$ cat config.mk
export PLATFORM = asap7
export DESIGN_NAME = ascon_session_arbiter
export DESIGN_NICKNAME = d
export VERILOG_FILES = /design/src/rtl/ascon_session_arbiter.sv
export SDC_FILE = /design/constraint.sdc
export NUM_CORES = 1
export LEC_CHECK = 0
export ABC_AREA = 1
export ABC_CLOCK_PERIOD_IN_PS = 750
export BUFFER_PORTS_ARGS = -buffer_cell BUFx3_ASAP7_75t_R
export CAP_MARGIN = 20
export CORE_MARGIN = 2
export CORE_UTILIZATION = 37
export CORNER = TC
export CTS_BUF_LIST = BUFx8_ASAP7_75t_R
export DETAILED_ROUTE_END_ITERATION = 6
export PLACE_DENSITY = 0.81
export SLEW_MARGIN = 20
export SYNTH_ARGS = -nofsm -noshare
export SYNTH_HDL_FRONTEND = slang
export SYNTH_SLANG_ARGS = --single-unit
$ cat constraint.sdc
# times in ps, capacitances in fF
create_clock -name clk -period 750 [get_ports clk]
set_input_delay 112.5 -clock clk [delete_from_list [all_inputs] [get_ports clk]]
set_output_delay 112.5 -clock clk [all_outputs]
set_load 5 [all_outputs]
$ cat src/rtl/ascon_session_arbiter.sv
// -----------------------------------------------------------------------------
// ascon_session_arbiter
//
// Shares one ascon_aead encrypt core between NUM_REQ requesters, one session
// at a time. A session runs from the owner's start pulse until the core
// reports its tag, and the owner then drops req_valid. Ownership rotates
// round-robin. A watchdog revokes a grant when the owner never starts.
//
// Ports
//   clk, rst            clock (rising edge) and asynchronous active-high reset
//   req_valid[i]        requester i asks for / holds a session
//   req_start[i]        1-cycle start pulse from requester i (owner only)
//   req_s_*             per-requester input block streams (data packed 64b/slot)
//   req_m_*             per-requester output block streams (data broadcast)
//   req_tag_valid[i]    tag-ready pulse routed to the owner
//   grant, owner_idx    one-hot owner and its index (0 when nobody owns)
//   timeout_err         1-cycle pulse when the watchdog revokes a grant
//   core_start          registered 1-cycle encrypt start to the core
//   core_busy           core still busy with previous work
//   core_s_*, core_m_*  streams to/from the core, muxed from the owner
//   core_tag_valid      tag pulse from the core, ends the session
//
// The owner index also drives the external key/nonce mux, so it is held
// stable for the whole session and only changes on entry to GRANT or on the
// return to IDLE.
// -----------------------------------------------------------------------------
module ascon_session_arbiter #(
    parameter int NUM_REQ        = 2,
    parameter int IDXW           = $clog2(NUM_REQ),
    parameter int TIMEOUT_CYCLES = 4096
) (
    input  logic                   clk,
    input  logic                   rst,

    input  logic [NUM_REQ-1:0]     req_valid,
    input  logic [NUM_REQ-1:0]     req_start,
    input  logic [NUM_REQ-1:0]     req_s_tvalid,
    input  logic [NUM_REQ*64-1:0]  req_s_tdata,
    input  logic [NUM_REQ-1:0]     req_s_tlast,
    output logic [NUM_REQ-1:0]     req_s_tready,
    output logic [NUM_REQ-1:0]     req_m_tvalid,
    input  logic [NUM_REQ-1:0]     req_m_tready,
    output logic [63:0]            req_m_tdata,
    output logic [NUM_REQ-1:0]     req_tag_valid,

    output logic [NUM_REQ-1:0]     grant,
    output logic [IDXW-1:0]        owner_idx,
    output logic                   timeout_err,

    output logic                   core_start,
    input  logic                   core_busy,
    output logic                   core_s_tvalid,
    output logic [63:0]            core_s_tdata,
    output logic                   core_s_tlast,
    input  logic                   core_s_tready,
    input  logic                   core_m_tvalid,
    input  logic [63:0]            core_m_tdata,
    output logic                   core_m_tready,
    input  logic                   core_tag_valid
);

    // Watchdog counter wide enough to hold TIMEOUT_CYCLES-1.
    localparam int              WDW     = $clog2(TIMEOUT_CYCLES + 1);
    localparam logic [WDW-1:0]  WD_LAST = WDW'(TIMEOUT_CYCLES - 1);

    typedef enum logic [1:0] {
        S_IDLE    = 2'd0,
        S_GRANT   = 2'd1,
        S_RUN     = 2'd2,
        S_RELEASE = 2'd3
    } state_t;

    state_t              r_state;
    logic [IDXW-1:0]     r_rr_ptr;
    logic [WDW-1:0]      r_wd_cnt;
    logic [NUM_REQ-1:0]  r_grant;
    logic [IDXW-1:0]     r_owner_idx;
    logic                r_core_start;
    logic                r_timeout_err;

    logic [IDXW:0]       w_pick;
    logic                w_pick_found;
    logic [IDXW-1:0]     w_pick_idx;
    logic [NUM_REQ-1:0]  w_pick_onehot;
    logic                w_own_valid;
    logic                w_own_start;
    logic                w_run;

    // Successor of an index with explicit wrap, so non-power-of-two
    // NUM_REQ never produces an out-of-range pointer.
    function automatic logic [IDXW-1:0] f_next_idx(input logic [IDXW-1:0] idx);
        if (int'(idx) >= NUM_REQ - 1) begin
            return '0;
        end
        return idx + IDXW'(1);
    endfunction

    // Round-robin pick: first asserted request scanning ptr, ptr+1, ...
    // The scan runs backwards so the closest index to ptr overwrites the
    // others. Returns {found, index}.
    function automatic logic [IDXW:0] f_pick(input logic [NUM_REQ-1:0] valid,
                                             input logic [IDXW-1:0]    ptr);
        logic [IDXW:0] res;
        int            pos;
        res = '0;
        for (int k = NUM_REQ - 1; k >= 0; k--) begin
            pos = int'(ptr) + k;
            if (pos >= NUM_REQ) begin
                pos = pos - NUM_REQ;
            end
            if (valid[pos]) begin
                res = {1'b1, IDXW'(pos)};
            end
        end
        return res;
    endfunction

    assign w_pick        = f_pick(req_valid, r_rr_ptr);
    assign w_pick_found  = w_pick[IDXW];
    assign w_pick_idx    = w_pick[IDXW-1:0];
    assign w_pick_onehot = {{(NUM_REQ-1){1'b0}}, 1'b1} << w_pick_idx;
    assign w_own_valid   = req_valid[r_owner_idx];
    assign w_own_start   = req_start[r_owner_idx];
    assign w_run         = (r_state == S_RUN);

    // -------------------------------------------------------------------------
    // Session FSM with registered grant / start / timeout outputs
    // -------------------------------------------------------------------------
    always_ff @(posedge clk or posedge rst) begin
        if (rst) begin
            r_state       <= S_IDLE;
            r_rr_ptr      <= '0;
            r_wd_cnt      <= '0;
            r_grant       <= '0;
            r_owner_idx   <= '0;
            r_core_start  <= 1'b0;
            r_timeout_err <= 1'b0;
        end else begin
            r_core_start  <= 1'b0;
            r_timeout_err <= 1'b0;
            case (r_state)
                S_IDLE: begin
                    r_wd_cnt <= '0;
                    if (w_pick_found) begin
                        r_grant     <= w_pick_onehot;
                        r_owner_idx <= w_pick_idx;
                        r_state     <= S_GRANT;
                    end
                end

                S_GRANT: begin
                    // A start that the core can accept beats both a dropped
                    // request and an expiring watchdog in the same cycle.
                    if (w_own_start && !core_busy) begin
                        r_core_start <= 1'b1;
                        r_wd_cnt     <= '0;
                        r_state      <= S_RUN;
                    end else if (!w_own_valid) begin
                        r_grant     <= '0;
                        r_owner_idx <= '0;
                        r_rr_ptr    <= f_next_idx(r_owner_idx);
                        r_wd_cnt    <= '0;
                        r_state     <= S_IDLE;
                    end else if (r_wd_cnt == WD_LAST) begin
                        r_timeout_err <= 1'b1;
                        r_grant       <= '0;
                        r_owner_idx   <= '0;
                        r_rr_ptr      <= f_next_idx(r_owner_idx);
                        r_wd_cnt      <= '0;
                        r_state       <= S_IDLE;
                    end else begin
                        r_wd_cnt <= r_wd_cnt + WDW'(1);
                    end
                end

                S_RUN: begin
                    // A dropped req_valid here is deliberately ignored: the
                    // core is mid-message and the session must finish.
                    if (core_tag_valid) begin
                        r_state <= S_RELEASE;
                    end
                end

                S_RELEASE: begin
                    if (!w_own_valid) begin
                        r_grant     <= '0;
                        r_owner_idx <= '0;
                        r_rr_ptr    <= f_next_idx(r_owner_idx);
                        r_state     <= S_IDLE;
                    end
                end

                default: begin
                    r_state <= S_IDLE;
                end
            endcase
        end
    end

    assign grant       = r_grant;
    assign owner_idx   = r_owner_idx;
    assign core_start  = r_core_start;
    assign timeout_err = r_timeout_err;

    // -------------------------------------------------------------------------
    // Stream mux: only the owner is connected, and only while in RUN.
    // Everything else sees zeros so no non-owner can handshake with the core.
    // -------------------------------------------------------------------------
    always_comb begin
        core_s_tvalid = 1'b0;
        core_s_tdata  = '0;
        core_s_tlast  = 1'b0;
        core_m_tready = 1'b0;
        req_s_tready  = '0;
        req_m_tvalid  = '0;
        req_m_tdata   = '0;
        req_tag_valid = '0;
        if (w_run) begin
            core_s_tvalid              = req_s_tvalid[r_owner_idx];
            core_s_tdata               = req_s_tdata[{r_owner_idx, 6'd0} +: 64];
            core_s_tlast               = req_s_tlast[r_owner_idx];
            core_m_tready              = req_m_tready[r_owner_idx];
            req_s_tready[r_owner_idx]  = core_s_tready;
            req_m_tvalid[r_owner_idx]  = core_m_tvalid;
            req_m_tdata                = core_m_tdata;
            req_tag_valid[r_owner_idx] = core_tag_valid;
        end
    end

endmodule

==> results of run 1 <==
-- tightest hold or removal path, delay by kind of cell, from the launching register on --
family          cells  cell delay (ps)
flops               1               52
simple gates        1                8
compound gates      1                9
buf+inv             1               12
-- layer usage --
metal  wire length [um]  share of wire, %
M2                  634                26
M3                  821                34
M4                  584                24
M5                  353                15
M6                    0                 0
M7                    0                 0
-- cell usage after synthesis --
cell type / instances / share of area (%)
AND2x2: 1 / 0.20
AND3x1: 73 / 15
AND3x2: 1 / 0.24
AO21x1: 3 / 0.61
AOI21x1: 8 / 2.2
BUFx2: 38 / 6.4
BUFx3: 1 / 0.20
BUFx4f: 1 / 0.27
BUFx6f: 2 / 0.68
DFFASRHQNx1: 20 / 18
INVx1: 21 / 2.1
INVx2: 1 / 0.14
INVx3: 1 / 0.17
INVx4: 1 / 0.20
NAND2x1: 14 / 2.8
NAND2x2: 4 / 1.4
NAND3x1: 4 / 1.5
NAND3x2: 1 / 0.68
NOR2x1: 33 / 6.7
NOR2x2: 1 / 0.34
NOR3x1: 2 / 0.74
OA21x2: 136 / 32
OAI21x1: 11 / 3.0
OR2x2: 3 / 0.61
OR3x1: 3 / 0.61
TIEHIx1: 1 / 0.10
XNOR2x2: 3 / 1.1
XOR2x2: 7 / 2.6
-- cell type report --
class / instances / area (um2)
sequential: 20 / 7.58
multi-input combinational: 308 / 31.2
fill: 661 / 38.3
tie: 20 / 0.875
inverter: 24 / 1.14
tap: 78 / 2.27
clock buffer: 3 / 0.525
timing repair buffer: 354 / 31.3
-- registers in the layout, summed over array words and instances (netlist names) --
signal and cells:
r_wd_cnt 13, timeout_err 1, r_state 2, core_start 1
r_rr_ptr 1, grant 2
-- cell families after synthesis --
group | share of synthesized area [%]
buf+inv | 10.2
compound gates | 37.9
other cells | 0.101
flops | 17.6
xor+xnor | 3.71
simple gates | 30.6
-- how the worst max path moves through the flow --
stage                       end  slack [ps]  cells past startpoint
2_1_floorplan  core_s_tdata[59]         411                      7
3_3_place_gp   core_s_tdata[48]         297                      5
3_5_place_dp   core_s_tdata[54]         291                      5
4_1_cts        core_s_tdata[54]         241                      5
5_1_grt        core_s_tdata[48]         223                      5
6_report       core_s_tdata[13]         236                      5
-- per-stage QoR --
stage	power [mW]	setup slack, ps	area, um2	hold WS (ps)
6_report	0.452	236	74.9	67.7
5_1_grt	0.468	223	74.9	69.4
4_1_cts	0.448	241	74.4	67.4
3_5_place_dp	0.424	291	73.9	67.4
3_3_place_gp	0.422	297	73.9	67.3
2_1_floorplan	0.324	411	44.0	65.1
-- power by group through the flow --
stage / Sequential [mW] / Combinational [mW] / Clock, mW
2_1_floorplan: 0.0322 / 0.292 / 0
3_3_place_gp: 0.0369 / 0.385 / 0
3_5_place_dp: 0.0372 / 0.387 / 0
4_1_cts: 0.0367 / 0.388 / 0.0236
5_1_grt: 0.0373 / 0.406 / 0.0245
6_report: 0.0367 / 0.392 / 0.0231
==> results.json, run 1 <==
{
  "drt_iter0_drc": 171,
  "stdcell_count": 807,
  "syn_avg_cell_area_um2": 0.109,
  "ys_seq_area_share_pct": 17.6,
  "routed_wl_um": 2390,
  "setup-tns-final_ps": 0,
  "gp_congestion": 0.602,
  "holdPathStages": 3,
  "crit_chain": "NOR2x1 -> BUFx6f -> OA21x2 -> OA21x2 -> BUFx3",
  "endpoint_kind": "primary output",
  "cts_setup_buffers": 0,
  "fmax_ghz": 1.94,
  "cp_slowest_cell": "NOR2x1",
  "grt_setup_unrepaired": "false",
  "die_area_um2": 219,
  "syn_to_final_growth_pct": 73.4,
  "yosys_warnings": 1,
  "reg2reg_from": "grant[1]$_DFFE_PP0P_",
  "r2r_slack_ps": 337,
  "track_usage_pct": 12.2,
  "diodes": 0,
  "cts-hold-fix-buffers": 0,
  "min_period_over_period_pct": 68.6,
  "numCtsBuffers": 3,
  "grt_pass1_wl_um": 3250,
  "wire_per_inst_um": 2.97,
  "m4_usage_pct": 12.5,
  "drive_gt1_share_pct": 70.9,
  "utilization_pct": 66.2,
  "required_ps": 638,
  "grt_pass1_vias": 4945,
  "cts_htree_levels": 1,
  "clk_latency_ps": 44,
  "grt_overflow_total": 0,
  "ioPinCount": 350,
  "critPathBufInv": 2,
  "via_per_inst": 6.81,
  "grt_max_degree": 76,
  "drc_errors": 0,
  "use_m2_pct": 21.6,
  "clock-root-buffer": "BUFx8",
  "num_rows": 39,
  "die-width_um": 14.8,
  "pwr-share-clk_pct": 5.1,
  "netSwitchingPower_mw": 0.238,
  "cts-resized-gates": 0,
  "dp.cells": 802,
  "outcome": "finished, final reports clean",
  "setup_viol": 0,
  "switching_share_pct": 52.7,
  "dr.pass1.iters": 4,
  "vias": 5492,
  "reg2reg_depth": 7,
  "cellPowerDensity_nw_per_um2": 6040,
  "final_common_cell": "BUFx3",
  "nets": 939,
  "intPower_mw": 0.214,
  "dp_hpwl_um": 2120,
  "clock-sinks": 20,
  "critPathMostFrequentCell": "OA21x2",
  "criticalPathCategory": "register to primary output",
  "irDropWorstVdd_mv": 3.03,
  "layout_common_cells": "BUFx3 (351), OA21x2 (136), AND3x1 (73)",
  "cts_tree": "done",
  "timing.rr.end": "r_wd_cnt[8]$_DFFE_PP0P_",
  "io_buffers": 349,
  "grtUsagem3_pct": 19.2,
  "synth_area_um2": 43.2,
  "top_usage_layer": "M2",
  "comb_power_share_pct": 86.8,
  "min_to": "grant[0]$_DFFE_PP0P_",
  "drv_slew": 0,
  "cap_violations": 0,
  "core-area_um2": 113,
  "tightest_slew_ps": 187,
  "relSlewSlack_pct": 41.6,
  "worst_path_largest_cell_delay_ps": 105,
  "start_util_pct": 38.2,
  "critical_path.max_fanout": 47,
  "p_seq_share_pct": 8.1,
  "p_leak_nw": 84.1,
  "synthCells": 395,
  "cp_top_family": "simple AND/OR/NAND/NOR gates",
  "hold_path_class": "register to register",
  "crit_start": "r_state[1]$_DFFE_PP0P_",
  "cts.reportedPaths.clkPinSlew_ps": 15,
  "synth_cell_types": 28,
  "finClkSkew_ps": 1.94,
  "die_y_um": 14.8,
  "antenna_left": 0,
  "ys_ff_latch": 20,
  "crit_path_start_kind": "register",
  "post-route-min-period_ps": 514,
  "cts_buffer_depth": 2,
  "finalHoldViolations": 0,
  "crit_arrival_ps": 402,
  "holdCritStartpoint": "grant[0]$_DFFE_PP0P_"
}
(Power assumes the default switching activity.)
==> run 2, diff against run 1 <==
Settings changed: ABC_CLOCK_PERIOD_IN_PS 750 to 511.
Clock period 750 ps to 511 ps, I/O delays scaled along.
==> run 2 against run 1 <==
Sequential share of layout area about the same. Global-route usage down 0.18 points. Clock power up 61%. Routed wire length down 0.17%. Clock skew down 0.36 ps. Setup slack worse by 180 ps. Hold slack worse by 10 ps. Register-to-register slack worse by 210 ps. Utilization down 0.24 points. Total power up 46%. Via count down 0.51%.
==> results.json, run 2 (synthesis gave the netlist of run 1 again) <==
{
  "cts_buffer_depth": 2,
  "fin_hold_ws_ps": 57.7,
  "vias": 5464,
  "fmax_ghz": 2.20,
  "dpl-instance-area_um2": 74.0,
  "grt_pass1_vias": 4779,
  "numCtsBuffers": 3,
  "critical_path.max_fanout": 68,
  "reg2reg_depth": 9,
  "final_common_cell": "BUFx3",
  "min_period_over_period_pct": 89.1,
  "critPathBufInv": 3,
  "nets": 938,
  "die_y_um": 14.8,
  "crit_arrival_ps": 379,
  "m2Wirelength_um": 613,
  "final_area_um2": 74.6,
  "cts_setup_buffers": 0,
  "tightest_slew_ps": 183,
  "dp_hpwl_um": 2100,
  "drc_errors": 0,
  "wl_m4_um": 608,
  "die_area_um2": 219,
  "totalPowerFinal_mw": 0.659,
  "stdcell_count": 807,
  "top_register": "r_wd_cnt",
  "crit_start": "r_state[0]$_DFFE_PP0P_",
  "gp_congestion": 0.599,
  "clk_latency_ps": 45,
  "worst_slack_ps": 55.5,
  "netSwitchingPower_mw": 0.350,
  "irDropWorstVdd_mv": 4.34,
  "cp_top_family": "buffers and inverters",
  "holdCritStartpoint": "core_tag_valid",
  "hold_path_class": "primary input to register",
  "num_rows": 39,
  "crit_chain": "INVx1 -> NOR2x1 -> BUFx6f -> OA21x2 -> OA21x2 -> BUFx3",
  "nFillCells": 653,
  "setup_viol": 0,
  "relSlewSlack_pct": 42.9,
  "cts_htree_levels": 1,
  "grt_overflow_total": 0,
  "drive_gt1_share_pct": 70.9,
  "io_buffers": 349,
  "cts.reportedPaths.clkPinSlew_ps": 16,
  "p_leak_nw": 83.6,
  "grt_pass1_wl_um": 3180,
  "start_util_pct": 38.2,
  "clock-sinks": 20,
  "drv_slew": 0,
  "clock-root-buffer": "BUFx8",
  "critPathMostFrequentCell": "OA21x2",
  "worst_path_largest_cell_delay_ps": 94,
  "core-area_um2": 113,
  "grt_setup_unrepaired": "false",
  "diodes": 0,
  "syn_to_final_growth_pct": 72.8,
  "intPower_mw": 0.308,
  "dr.pass1.iters": 4,
  "pwr-share-clk_pct": 5.6,
  "layout_common_cells": "BUFx3 (351), OA21x2 (136), AND3x1 (73)",
  "cts_tree": "done",
  "wire_per_inst_um": 2.96,
  "timing.rr.end": "grant[1]$_DFFE_PP0P_",
  "endpoint_kind": "primary output",
  "cts-resized-gates": 0,
  "antenna_left": 0,
  "cellPowerDensity_nw_per_um2": 8830,
  "reg2reg_from": "r_state[0]$_DFFE_PP0P_",
  "ioPinCount": 350,
  "p_seq_share_pct": 8.3,
  "holdPathStages": 3,
  "grt_max_degree": 78,
  "finalHoldViolations": 0,
  "criticalPathCategory": "register to primary output",
  "die-width_um": 14.8,
  "crit_path_start_kind": "register",
  "utilization_pct": 65.9,
  "largest_reg_flops": 13,
  "wl_m3_um": 849,
  "cts-hold-fix-buffers": 0,
  "r2r_slack_ps": 123,
  "switching_share_pct": 53.2,
  "outcome": "finished, final reports clean",
  "cp_slowest_cell": "DFFASRHQNx1",
  "post-route-min-period_ps": 455,
  "finClkSkew_ps": 1.58,
  "cap_violations": 0,
  "drt_iter0_drc": 180,
  "required_ps": 434,
  "setup-tns-final_ps": 0,
  "routed_wl_um": 2390,
  "via_per_inst": 6.77,
  "comb_power_share_pct": 86.1,
  "min_to": "r_state[0]$_DFFE_PP0P_",
  "dp.cells": 803,
  "track_usage_pct": 12.0,
  "post-place-ws_ps": 135
}
run 2: cell type report:
class                      instances  area [um2]  share of cell area (%)
tie                               20       0.875                    1.17
multi-input combinational        308        31.2                    41.8
timing repair buffer             353        31.0                    41.5
clock buffer                       3       0.525                   0.703
inverter                          24        1.14                    1.52
clock inverter                     1      0.0729                  0.0977
tap                               78        2.27                    3.05
sequential                        20        7.58                    10.2
run 2: worst min-delay path: cells and delay by family:
family | cells | cell delay (ps)
buffers and inverters | 1 | 17
AOI/OAI and AO/OA | 2 | 23
run 2: metal layers:
| metal | vias up | global-route usage (%) | part of all wire (%) |
|---|---|---|---|
| M7 | - | 0 | 0 |
| M6 | 0 | 0 | 0 |
| M5 | 0 | 7.52 | 13 |
| M4 | 199 | 13.2 | 25 |
| M3 | 563 | 19.4 | 36 |
| M2 | 2696 | 20.6 | 26 |
| M1 | 2006 | - | - |
run 2: worst max-delay path by stage:
stage	to	slack [ps]	cells past startpoint
after floorplan	core_s_tdata[59]	208	7
after global placement	core_s_tdata[31]	142	6
after detailed placement	core_s_tdata[31]	135	6
after CTS	core_s_tdata[31]	84	6
after global routing	core_s_tdata[42]	61	6
final	core_s_tdata[19]	56	6
run 2: power groups by stage:
stage / Combinational [mW] / Sequential, mW / Clock, mW
5_1_grt: 0.586 / 0.0551 / 0.0383
3_5_place_dp: 0.566 / 0.0553 / 0
6_report: 0.567 / 0.0546 / 0.0371
2_1_floorplan: 0.428 / 0.0472 / 0
3_3_place_gp: 0.561 / 0.0549 / 0
4_1_cts: 0.567 / 0.0546 / 0.0373
